### src/rtl/hilo_muldiv_ctrl_pkg.sv
// Shared encodings for the HI/LO multiply/divide sequencer: op codes and FSM states.
package hilo_muldiv_ctrl_pkg;

    localparam logic [1:0] MULT_OP  = 2'b00;
    localparam logic [1:0] MULTU_OP = 2'b01;
    localparam logic [1:0] DIV_OP   = 2'b10;
    localparam logic [1:0] DIVU_OP  = 2'b11;

    typedef enum logic [1:0] {
        IDLE = 2'd0,
        CALC = 2'd1,
        FIX  = 2'd2
    } state_t;

endpackage

### src/rtl/muldiv_iter_core.sv
// One iteration of the sequencer datapath: shift-add multiply or restoring shift-subtract divide.
// Purely combinational; the caller registers acc_hi/acc_lo every CALC cycle.
module muldiv_iter_core #(
    parameter int DATA_W = 32
) (
    input  logic              is_div,
    input  logic [DATA_W-1:0] acc_hi,
    input  logic [DATA_W-1:0] acc_lo,
    input  logic [DATA_W-1:0] opnd,
    output logic [DATA_W-1:0] nxt_hi,
    output logic [DATA_W-1:0] nxt_lo
);

    logic [DATA_W:0] sum;
    logic [DATA_W:0] sh;
    logic            ge;

    always_comb begin
        sum = {1'b0, acc_hi} + (acc_lo[0] ? {1'b0, opnd} : '0);
        sh  = {acc_hi, acc_lo[DATA_W-1]};
        ge  = (sh >= {1'b0, opnd});
        if (is_div) begin
            // remainder lives in acc_hi, dividend shifts out of acc_lo as quotient bits shift in
            nxt_hi = ge ? (sh[DATA_W-1:0] - opnd) : sh[DATA_W-1:0];
            nxt_lo = {acc_lo[DATA_W-2:0], ge};
        end else begin
            {nxt_hi, nxt_lo} = {sum, acc_lo[DATA_W-1:1]};
        end
    end

endmodule

### src/rtl/hilo_muldiv_ctrl.sv
// HI/LO owner with a 34-cycle iterative MULT/MULTU/DIV/DIVU sequencer and MTHI/MTLO writes.
// Stalls the pipeline from the accepting cycle through FIX; flush aborts without writeback.
module hilo_muldiv_ctrl
    import hilo_muldiv_ctrl_pkg::*;
#(
    parameter int                DATA_W = 32,
    parameter int                CNT_W  = 6,
    parameter logic [DATA_W-1:0] DIV0_Q = 32'hFFFF_FFFF
) (
    input  logic              clk,
    input  logic              rst_n,
    input  logic              start,
    input  logic [1:0]        op,
    input  logic [DATA_W-1:0] a,
    input  logic [DATA_W-1:0] b,
    input  logic              flush,
    input  logic              mthi_we,
    input  logic              mtlo_we,
    input  logic [DATA_W-1:0] wdata,
    output logic              stall,
    output logic              done,
    output logic [DATA_W-1:0] hi,
    output logic [DATA_W-1:0] lo
);

    state_t              state, state_nxt;
    logic [CNT_W-1:0]    cnt;
    logic                div_q, sign_res, sign_r, b_zero;
    logic [DATA_W-1:0]   a_raw, opnd, acc_hi, acc_lo;
    logic [DATA_W-1:0]   step_hi, step_lo;
    logic                accept, wb, is_signed;
    logic [2*DATA_W-1:0] prod, prod_fix;
    logic [DATA_W-1:0]   q_fix, r_fix;

    assign accept    = (state == IDLE) && start && !flush;
    assign is_signed = !op[0];

    always_ff @(posedge clk or negedge rst_n) begin
        if (!rst_n) state <= IDLE;
        else        state <= state_nxt;
    end

    always_comb begin
        state_nxt = state;
        stall     = (state != IDLE);
        done      = 1'b0;
        wb        = 1'b0;
        case (state)
            IDLE: begin
                if (accept) begin
                    stall     = 1'b1;
                    state_nxt = CALC;
                end
            end
            CALC: begin
                if (flush)                             state_nxt = IDLE;
                else if (cnt == CNT_W'(DATA_W - 1))    state_nxt = FIX;
            end
            FIX: begin
                state_nxt = IDLE;
                if (!flush) begin
                    done = 1'b1;
                    wb   = 1'b1;
                end
            end
            default: state_nxt = IDLE;
        endcase
    end

    muldiv_iter_core #(.DATA_W(DATA_W)) u_core (
        .is_div (div_q),
        .acc_hi (acc_hi),
        .acc_lo (acc_lo),
        .opnd   (opnd),
        .nxt_hi (step_hi),
        .nxt_lo (step_lo)
    );

    // Multiplication is commutative, so |a| always seeds acc_lo and |b| is always the operand.
    always_ff @(posedge clk or negedge rst_n) begin
        if (!rst_n) begin
            cnt      <= '0;
            div_q    <= 1'b0;
            sign_res <= 1'b0;
            sign_r   <= 1'b0;
            b_zero   <= 1'b0;
            a_raw    <= '0;
            opnd     <= '0;
            acc_hi   <= '0;
            acc_lo   <= '0;
        end else if (accept) begin
            cnt      <= '0;
            div_q    <= op[1];
            sign_res <= is_signed && (a[DATA_W-1] ^ b[DATA_W-1]);
            sign_r   <= is_signed && a[DATA_W-1];
            b_zero   <= (b == '0);
            a_raw    <= a;
            opnd     <= (is_signed && b[DATA_W-1]) ? -b : b;
            acc_hi   <= '0;
            acc_lo   <= (is_signed && a[DATA_W-1]) ? -a : a;
        end else if (state == CALC) begin
            cnt      <= cnt + CNT_W'(1);
            acc_hi   <= step_hi;
            acc_lo   <= step_lo;
        end
    end

    always_comb begin
        prod     = {acc_hi, acc_lo};
        prod_fix = sign_res ? -prod : prod;
        q_fix    = sign_res ? -acc_lo : acc_lo;
        r_fix    = sign_r ? -acc_hi : acc_hi;
    end

    always_ff @(posedge clk or negedge rst_n) begin
        if (!rst_n) begin
            hi <= '0;
            lo <= '0;
        end else if (wb) begin
            if (!div_q) begin
                {hi, lo} <= prod_fix;
            end else if (b_zero) begin
                hi <= a_raw;
                lo <= DIV0_Q;
            end else begin
                hi <= r_fix;
                lo <= q_fix;
            end
        end else if (state == IDLE) begin
            if (mthi_we) hi <= wdata;
            if (mtlo_we) lo <= wdata;
        end
    end

endmodule
### config.mk
export PLATFORM = asap7
export DESIGN_NAME = hilo_muldiv_ctrl
export DESIGN_NICKNAME = d
export VERILOG_FILES = /design/src/rtl/hilo_muldiv_ctrl_pkg.sv /design/src/rtl/muldiv_iter_core.sv /design/src/rtl/hilo_muldiv_ctrl.sv
export SDC_FILE = /design/constraint.sdc
export NUM_CORES = 1
export LEC_CHECK = 0
export ABC_AREA = 1
export BUFFER_PORTS_ARGS = -buffer_cell BUFx2_ASAP7_75t_R
export CORE_MARGIN = 1
export CORE_UTILIZATION = 35
export CORNER = TC
export CTS_CLUSTER_SIZE = 20
export DETAILED_ROUTE_END_ITERATION = 12
export PLACE_DENSITY = 0.52
export SYNTH_ARGS = -nofsm -noshare
export SYNTH_HDL_FRONTEND = slang
export SYNTH_SLANG_ARGS = --single-unit
### constraint.sdc
# times in ps, capacitances in fF
create_clock -name clk -period 510 [get_ports clk]
set_input_delay 25.5 -clock clk [delete_from_list [all_inputs] [get_ports clk]]
set_output_delay 25.5 -clock clk [all_outputs]
set_load 0.5 [all_outputs]
==> qor.csv, run 1 <==
metric;value;unit
CP bufs+invs;2;
Root Buffer;BUFx8;
DP Worst Slack;60.4;ps
Tcrit/Tclk final;90.6;%
final core occ;40.1;%
GR Overflow Total;0;
leakage;0.290;uW
crit start category;register;
Final Hold Vio Count;0;
clk sinks;204;
MaxCap Viol Count;0;
worst-path cell chain;BUFx6f, OR3x1, NAND2x2, NOR2x1, INVx1, NOR2x1, AND2x2, AND2x2, NAND2x2, NAND3x1, AOI21x1, NOR2x1, OAI21x1;
global-route wire length before repair;16200;um
drc violations;0;
Worst Path Max Fanout;32;
Global Route Usage Sum;12.0;%
CTS H-tree depth;1;
post-route ant nets;0;
Synth Cell Area;346;sq um
worst skew pair latency;89;ps
crit path DAT;524;ps
Async SR Flop Fraction;100;%
vias post-DR;28800;
gp weighted congestion;0.623;
Nets;3682;
M2 WL;4870;um
area grow syn2layout;13.9;%
TNS Setup;0;ps
FMAX;2160;MHz
Boundary Pins;170;
# diodes;0;
share of the synthesized area in the top cell type;22.3;%
largest net degree at the start of global routing;92;
clk_skew;8.93;ps
actual slew at the worst max-slew pin;274;ps
Power per Cell Area;10700;nW/um^2
status;finished, final reports clean;
die span in y;33.5;um
Starting Density;35.2;%
final slew viol count;0;
total CTS buffers;16;
vias per cell;7.44;
leading area contributor after synthesis;DFFASRHQNx1;
Initial DRC Count;563;
routed length on M4;1040;um
PnR worst setup slack;47.8;ps
total die area;1120;sq um
largest cells by area after synthesis;DFFASRHQNx1, OAI21x1, NOR2x1, NAND2x1, AOI21x1;
routed length per instance;2.95;um
M3 Wirelength;5370;um
Routed WL;11500;um
main flop type after synthesis;DFFASRHQNx1;
unique cell type count in the Yosys netlist;46;
setup repair bufs after CTS;0;
Peak VDD IR;3.84;mV
Min-Delay Path Class;in2reg;
std cell rows;116;
CP delay by family, top;simple AND/OR/NAND/NOR gates;
fin crit period;462;ps
CTS tree;built;
Worst-path clk slew;19;ps
WS Path Type;reg2reg;
gate count of the mapped netlist;3028;
CP most frequent cell;NOR2x1;
CP Capture Type;register;
unrepaired setup endpoints after global routing;false;
Critical Path Max Stage Delay;82;ps
CTS Buffer Depth;3;
chip width;33.5;um
DRT Pass-1 Iters;6;
floorplan core area;984;sq um
hold slack;2.08;ps
share of layout cells above drive strength 1;29.1;%
max_slew headroom;14.2;%
Seq/Total Area, Yosys;22.3;%
Worst Path Required;571;ps
Detail Placement HPWL;9190;um
mean post-synth cell area;0.114;sq um
warnings from Yosys;1;
vias in the first global route;24900;
count of final setup violators;0;
slowest cell on the critical path;DFFASRHQNx1;
Yosys reg bits;204;
Port Buffers;169;
registers in the layout (all words and copies together) (netlist names):
name      cells
hi           32
sign_res      1
sign_r        1
div_q         1
cnt           6
lo           32
opnd         32
a_raw        32
b_zero        1
state         2
acc_hi       32
acc_lo       32
worst register-to-register path, delay by kind of cell (launching register included):
kind / cells / stage delay, ps
AND/OR/NAND/NOR: 9 / 266
flip-flops: 1 / 82
buffers and inverters: 2 / 58
AO/OA/AOI/OAI: 2 / 31
layout by cell type, fill, tap and decap left out, types with 6 or more instances in the layout:
cell type / instances
AND2x2: 166
AND3x1: 80
AND4x1: 23
AO21x1: 265
AO221x1: 25
AOI21x1: 244
AOI22x1: 26
BUFx16f: 14
BUFx2: 390
BUFx3: 74
BUFx6f: 14
DFFASRHQNx1: 204
INVx1: 404
INVx2: 29
NAND2x1: 336
NAND2x2: 26
NAND3x1: 37
NOR2x1: 339
NOR2x2: 19
NOR3x1: 13
OA211x2: 7
OA21x2: 100
OAI21x1: 274
OR2x2: 6
OR3x1: 41
TIEHIx1: 204
XNOR2x2: 33
XOR2x2: 134
area by class of cell:
class / count / area (sq um)
Tie cell: 204 / 8.92
Clock inverter: 7 / 1.12
Tap cell: 291 / 8.49
Inverter: 434 / 19.4
Timing Repair Buffer: 478 / 37.2
Sequential cell: 204 / 77.3
Fill cell: 5345 / 590
Clock buffer: 21 / 5.54
Multi-Input combinational cell: 2238 / 237
worst paths after layout:
check	startpoint	endpoint	slack (ps)	cells past startpoint
worst min-delay path	a[14]	a_raw[14]	2	5
worst max-delay path	acc_lo[0]	acc_hi[24]	48	13
max in group asynchronous	rst_n	cnt[4]	417	6
worst min register to register	lo[19]	lo[19]	56	1
worst max register to register	acc_lo[0]	acc_hi[24]	48	13
min in group asynchronous	rst_n	acc_hi[25]	18	6
kinds of logic (layout without fill, tap and decap cells):
kind of cell	Yosys count	after routing	synth area share, %
buffers and inverters	585	940	9.35
DFF	204	204	22.3
adders and majority gates	5	5	0.232
other	1	204	0.0126
and+or+nand+nor	1106	1106	30.1
AOI/OAI and AO/OA	960	960	30.3
xor gates and xnor gates	167	167	7.73
per-stage QoR:
| stage | instances | total power (uW) | instance area, sq um |
|---|---|---|---|
| after floorplan | 3231 | 3220 | 355 |
| after global placement | 3628 | 3720 | 372 |
| after detailed placement | 3628 | 3720 | 372 |
| after CTS | 3875 | 4200 | 394 |
| after global routing | 3877 | 4360 | 395 |
| final | 3877 | 4210 | 395 |
repair_timing:
| item | CTS | global route |
|---|---|---|
| hold endpoints to repair | 226 | 3 |
| endpoints found under the setup margin | 0 | 0 |
| hold buffers | 219 | 2 |
power breakdown:
group / switching (uW) / internal, uW / leakage (uW)
clock network: 207 / 235 / 0.00942
registers: 191 / 580 / 0.0354
logic: 1790 / 1210 / 0.245
total: 2190 / 2020 / 0.290
synthesized netlist by cell type, types with 33 or more instances:
master and number:
OR3x1 41, AO21x1 266, XNOR2x2 33, OAI21x1 274, XOR2x2 134, BUFx2 109, AND2x2 166, AOI21x1 244
INVx1 408, NOR2x1 339, DFFASRHQNx1 204, NAND3x1 37, OA21x2 100, AND3x1 80, NAND2x1 336
metal layers:
layer | share of wire, % | track usage (%)
M2 | 43 | 30.6
M3 | 47 | 23.6
M4 | 9.1 | 3.07
M7 | 0 | 0
M5 | 1.6 | 1.13
M6 | 0 | 0
(Power assumes the default switching activity.)
==> run 2, diff against run 1 <==
Settings changed: CTS_CLUSTER_SIZE 20 to 40.
Clock period 510 ps to 580 ps, I/O delays scaled along.
==> qor.csv, run 2 (synthesis gave the netlist of run 1 again) <==
metric;value;unit;change
crit path DAT;532;ps;was 524 ps
GR Overflow Total;0;;unchanged
MaxCap Viol Count;0;;unchanged
post-route ant nets;0;;unchanged
most frequent cells in the layout;INVx1, BUFx2, NOR2x1;;unchanged
vias per cell;7.46;;was 7.44
most crowded layer after global routing;M2;;unchanged
Tcrit/Tclk final;80.9;%;was 90.6%
Final Hold Vio Count;0;;unchanged
die span in y;33.5;um;unchanged
CTS Buffer Depth;3;;unchanged
Global Route Usage Sum;11.8;%;was 12.0%
GR M2 Demand/Resource;30.5;%;was 30.6%
Peak VDD IR;3.27;mV;was 3.84 mV
setup repair bufs after CTS;0;;unchanged
gp weighted congestion;0.632;;was 0.623
Root Buffer;BUFx8;;unchanged
routed length per instance;2.95;um;about the same
M4 GRT Util;2.68;%;was 3.07%
fin crit period;469;ps;was 462 ps
unrepaired setup endpoints after global routing;false;;unchanged
max_slew headroom;18.0;%;was 14.2%
Worst Path Required;643;ps;was 571 ps
largest net degree at the start of global routing;84;;was 92
Initial DRC Count;479;;was 563
worst skew pair latency;93;ps;was 89 ps
Detail Placement HPWL;9000;um;was 9190 um
crit start category;register;;unchanged
count of final setup violators;0;;unchanged
drc violations;0;;unchanged
chip width;33.5;um;unchanged
Nets;3639;;was 3682
Boundary Pins;170;;unchanged
Worst-path clk slew;17;ps;was 19 ps
vias in the first global route;24900;;about the same
Routed WL;11300;um;was 11500 um
FMAX;2130;MHz;was 2160 MHz
Hold Buf Count CTS;210;;was 219
status;finished, final reports clean;;unchanged
total CTS buffers;16;;unchanged
clk_skew;13.4;ps;was 8.93 ps
std cell rows;116;;unchanged
GRT M3 Usage;23.4;%;was 23.6%
Port Buffers;169;;unchanged
floorplan core area;984;sq um;unchanged
commonest non-fill, non-tap cell in the layout;INVx1;;unchanged
Non-Filler Cell Area, Final;390;sq um;was 395 sq um
global-route wire length before repair;16000;um;was 16200 um
Min-Delay Path Class;in2reg;;unchanged
Worst Path Max Fanout;40;;was 32
CP Capture Type;register;;unchanged
final slew viol count;0;;unchanged
vias post-DR;28600;;was 28.8k
CTS H-tree depth;1;;unchanged
Total Power;3650;uW;was 4210 uW
actual slew at the worst max-slew pin;262;ps;was 274 ps
Starting Density;35.2;%;unchanged
area grow syn2layout;12.7;%;was 13.9%
total die area;1120;sq um;unchanged
TNS Setup;0;ps;unchanged
WS Path Type;reg2reg;;unchanged
placed cell area;369;sq um;was 372 sq um
Power per Cell Area;9360;nW/um^2;was 10700 nW/um^2
filler instances;5291;;was 5345
CTS tree;built;;unchanged
DRT Pass-1 Iters;4;;was 6
# diodes;0;;unchanged
clk sinks;204;;unchanged
share of layout cells above drive strength 1;28.3;%;was 29.1%
leakage;0.284;uW;was 0.290 uW
## run 2: cell count changes in the layout (fill, tap and decap cells not counted)
cell,delta
INVx11,+1
BUFx6f,-4
BUFx10,-1
BUFx2,-13
BUFx3,-27
CKINVDCx6p67,-1
INVx4,-2
INVx3,+4
CKINVDCx5p33,-1
## run 2: worst max-delay path, stage by stage, from the launching register on
cell         delay (ps)
DFFASRHQNx1          66
BUFx6f               44
NOR2x1               41
NAND2x2              24
FAx1                 30
NAND3x1              30
AOI21x1              27
AOI21x1              46
NOR2x2               26
INVx2                14
NAND2x1              16
OA21x2               28
AOI21x1              16
OAI21x1              16
OAI21x1              10
## run 2: through the flow
step	setup WS, ps	instances	hold WS [ps]	utilization [%]
detailed placement	119	3596	44.9	37.4
global placement	124	3596	44.0	37.4
global route	98.3	3833	1.47	39.6
finish	111	3833	3.47	39.6
floorplan	166	3231	7.84	-
CTS	116	3833	0.0107	39.6
## run 2: final timing paths
check                      depth (start not counted)       from   endpoint  slack, ps
setup / recovery                                  14  acc_lo[0]  acc_hi[9]        111
hold / removal                                     5   wdata[1]      lo[1]          3
setup reg to reg                                  14  acc_lo[0]  acc_hi[9]        111
max in group asynchronous                          5      rst_n    opnd[4]        487
hold reg to reg                                    1      lo[9]      lo[9]         56
min in group asynchronous                          5      rst_n     lo[20]          9
## run 2: per-layer routing
layer | up-vias | routed length (um) | part of all wire, %
M2 | 16200 | 4810 | 43
M4 | 164 | 1010 | 8.9
M1 | 10600 | - | -
M5 | 0 | 146 | 1.3
M6 | 0 | 0 | 0
M7 | - | 0 | 0
M3 | 1589 | 5330 | 47
## run 2: area by class of cell
cell class                      count  area, sq um  share of cell area (%)
Tie cell                          204         8.92                    2.29
Multi-Input combinational cell   2238          237                    60.6
Clock inverter                      8        0.758                   0.194
Tap cell                          291         8.49                    2.17
Sequential cell                   204         77.3                    19.8
Clock buffer                       19         5.39                    1.38
Timing Repair Buffer              435         33.2                    8.52
Inverter                          434         19.4                    4.98
## run 2: report_power, final
group	total [uW]	internal [uW]	switching, uW
Clock	385	203	182
Sequential	688	510	178
Combinational	2580	1030	1550
Total	3650	1740	1910
==> run 3, diff against run 2 <==
Settings changed: ABC_AREA 1 to 0.
Clock period 580 ps to 480 ps, I/O delays scaled along.
==> qor.csv, run 3 <==
metric;value;unit;change
CP Capture Type;register;;unchanged
Root Buffer;BUFx8;;unchanged
Detail Placement HPWL;7330;um;was 9000 um
post-route ant nets;0;;unchanged
DRT Pass-1 Iters;4;;unchanged
TNS Setup;0;ps;unchanged
crit start category;register;;unchanged
vias in the first global route;22900;;was 24.9k
Tcrit/Tclk final;99.8;%;was 80.9%
worst skew pair latency;90;ps;was 93 ps
Worst Path Required;546;ps;was 643 ps
Critical path origin;acc_lo[0];;unchanged
most frequent cells in the layout;BUFx2, AO21x1, XNOR2x2;;was INVx1, BUFx2, NOR2x1
CP delay by family, top;compound AO/OA/AOI/OAI gates;;unchanged
critical path endpoint;acc_hi[23];;was acc_hi[9]
Nets;3122;;was 3639
FMAX;2090;MHz;was 2130 MHz
Routed WL;9490;um;was 11300 um
placed cell area;332;sq um;was 369 sq um
CP Depth;12;;was 14
Worst Path Max Fanout;4;;was 40
max_slew headroom;27.7;%;was 18.0%
unrepaired setup endpoints after global routing;true;;was false
top-count cell post-synth;AO21x1;;was INVx1
final slew viol count;0;;unchanged
routed length per instance;2.88;um;was 2.95 um
gp weighted congestion;0.611;;was 0.632
WS Path Type;reg2reg;;unchanged
Power per Cell Area;11300;nW/um^2;was 9360 nW/um^2
Total Power;4010;uW;was 3650 uW
Global Route Usage Sum;11.4;%;was 11.8%
Synth top cells by count;AO21x1, XNOR2x2, DFFASRHQNx1;;was INVx1, NOR2x1, NAND2x1
main flop type after synthesis;DFFASRHQNx1;;unchanged
fin crit period;479;ps;was 469 ps
FF-to-FF setup slack;0.9;ps;was 111 ps
R2R depth;12;;was 14
FF-to-FF End;acc_hi[23];;was acc_hi[9]
Min-Delay Path Class;in2reg;;unchanged
Boundary Pins;170;;unchanged
unique cell type count in the Yosys netlist;39;;was 46
chip width;31.2;um;was 33.5 um
total CTS buffers;15;;was 16
Yosys reg bits;204;;unchanged
CTS tree;built;;unchanged
GR Overflow Total;0;;unchanged
CTS H-tree depth;1;;unchanged
leading area contributor after synthesis;DFFASRHQNx1;;unchanged
CTS Buffer Depth;3;;unchanged
Initial DRC Count;629;;was 479
Port Buffers;169;;unchanged
Synth Cell Area;299;sq um;was 346 sq um
actual slew at the worst max-slew pin;231;ps;was 262 ps
warnings from Yosys;1;;unchanged
largest net degree at the start of global routing;115;;was 84
std cell rows;107;;was 116
Non-Filler Cell Area, Final;356;sq um;was 390 sq um
clk_skew;9.29;ps;was 13.4 ps
drc violations;0;;unchanged
mean post-synth cell area;0.126;sq um;was 0.114 sq um
Worst-path clk slew;16;ps;was 17 ps
# diodes;0;;unchanged
floorplan core area;842;sq um;was 984 sq um
worst-path cell chain;OR3x1, FAx1, INVx1, OR4x1, OA21x2, AO21x2, AO221x1, OA211x2, OA211x2, OA21x2, XNOR2x2, AO21x1;;was BUFx6f, NOR2x1, NAND2x2, FAx1, NAND3x1, AOI21x1, AOI21x1, NOR2x2, INVx2, NAND2x1, OA21x2, AOI21x1, OAI21x1, OAI21x1
PnR worst setup slack;0.864;ps;was 111 ps
vias per cell;7.87;;was 7.46
worst r2r src;acc_lo[0];;unchanged
share of layout cells above drive strength 1;47.8;%;was 28.3%
Critical Path Max Stage Delay;73;ps;was 66 ps
slowest cell on the critical path;DFFASRHQNx1;;unchanged
share of the synthesized area in the top cell type;25.9;%;was 22.3%
vias post-DR;25900;;was 28.6k
DP Worst Slack;-44.8;ps;was 119 ps
total die area;975;sq um;was 1120 sq um
area grow syn2layout;19.2;%;was 12.7%
gate count of the mapped netlist;2379;;was 3028
commonest non-fill, non-tap cell in the layout;BUFx2;;was INVx1
status;finished, final reports clean;;unchanged
final std cells w/o fill;3292;;was 3833
count of final setup violators;0;;unchanged
global-route wire length before repair;13700;um;was 16000 um
CP bufs+invs;1;;was 2
Final Hold Vio Count;0;;unchanged
die span in y;31.2;um;was 33.5 um
dpl cells;3017;;was 3596
clk sinks;204;;unchanged
Async SR Flop Fraction;100;%;unchanged
Peak VDD IR;3.63;mV;was 3.27 mV
MaxCap Viol Count;0;;unchanged
Seq/Total Area, Yosys;25.9;%;was 22.3%
leakage;0.277;uW;was 0.284 uW
largest cells by area after synthesis;DFFASRHQNx1, XNOR2x2, AO21x1, BUFx2, AND2x2;;was DFFASRHQNx1, OAI21x1, NOR2x1, NAND2x1, AOI21x1
Starting Density;35.5;%;was 35.2%
crit path DAT;545;ps;was 532 ps
[run 3: cell types whose count changed in the layout (fill, tap and decap cells not counted), sizes merged, moves of 31 or more]
| cell | previous run | this run |
|---|---|---|
| OR3 | 44 | 87 |
| NAND2 | 362 | 112 |
| NOR2 | 358 | 136 |
| OAI21 | 274 | 36 |
| AOI21 | 244 | 56 |
| OA211 | 7 | 82 |
| INV | 442 | 156 |
| OR2 | 6 | 68 |
| XNOR2 | 33 | 223 |
| AO32 | 1 | 32 |
| NAND3 | 37 | 1 |
| BUF | 454 | 639 |
| XOR2 | 134 | 49 |
[run 3: layout make-up]
cell class	count	area [sq um]
fill	4486	486
multi-input combinational	1821	200
sequential	204	77.3
timing repair buffer	616	49.6
tie	204	8.92
tap	268	7.81
inverter	154	6.77
clock buffer	23	5.16
clock inverter	2	0.248
[run 3: worst reg2reg max path, stage delays in order (launching register included)]
cell and delay [ps]:
DFFASRHQNx1 73, OR3x1 44, FAx1 38, INVx1 28, OR4x1 38, OA21x2 20
AO21x2 30, AO221x1 38, OA211x2 37, OA211x2 38, OA21x2 27, XNOR2x2 28
AO21x1 18
[run 3: kinds of logic after synthesis]
group,share of synthesized area [%]
other cells,0.0146
buf+inv,7.10
flops,25.9
compound gates,27.7
fa+ha+maj,1.50
xor+xnor,14.6
simple gates,23.2
[run 3: worst min-delay path by stage]
stage          startpoint         end  slack (ps)  cells past startpoint
2_1_floorplan       rst_n    a_raw[0]           3                      0
3_3_place_gp        rst_n      cnt[4]          38                      1
3_5_place_dp        rst_n      cnt[4]          38                      1
4_1_cts             b[12]    opnd[12]        0.05                      4
5_1_grt             a[23]  acc_lo[23]         0.4                      5
6_report         wdata[9]       hi[9]           4                      5
[run 3: stage by stage]
stage          hold WS, ps  utilization, %
2_1_floorplan         2.84               -
3_3_place_gp          37.5            39.4
3_5_place_dp          38.3            39.4
4_1_cts             0.0482            42.1
5_1_grt              0.403            42.3
6_report              4.11            42.3
[run 3: what timing repair did]
| action | 4_1_cts | 5_1_grt |
|---|---|---|
| gates resized for setup | 0 | 8 |
| endpoints found under the hold margin | 209 | 7 |
| setup buffers | 2 | 7 |
| pin swaps | 1 | 6 |
| endpoints found under the setup margin | 1 | 16 |
| hold buffers | 239 | 2 |
[run 3: layer usage]
| layer | vias up | track usage [%] | wire (um) |
|---|---|---|---|
| M1 | 9421 | - | - |
| M2 | 14700 | 27.8 | 3720 |
| M3 | 1616 | 23.5 | 4660 |
| M4 | 167 | 2.30 | 942 |
| M5 | 0 | 1.51 | 173 |
| M6 | 0 | 0 | 0 |
| M7 | - | 0 | 0 |
[run 3: report_power, final]
part	switching, uW	leakage (uW)	internal (uW)
Combinational	1340	0.234	1490
Sequential	145	0.0355	614
Clock	203	0.00807	222
Total	1680	0.277	2330
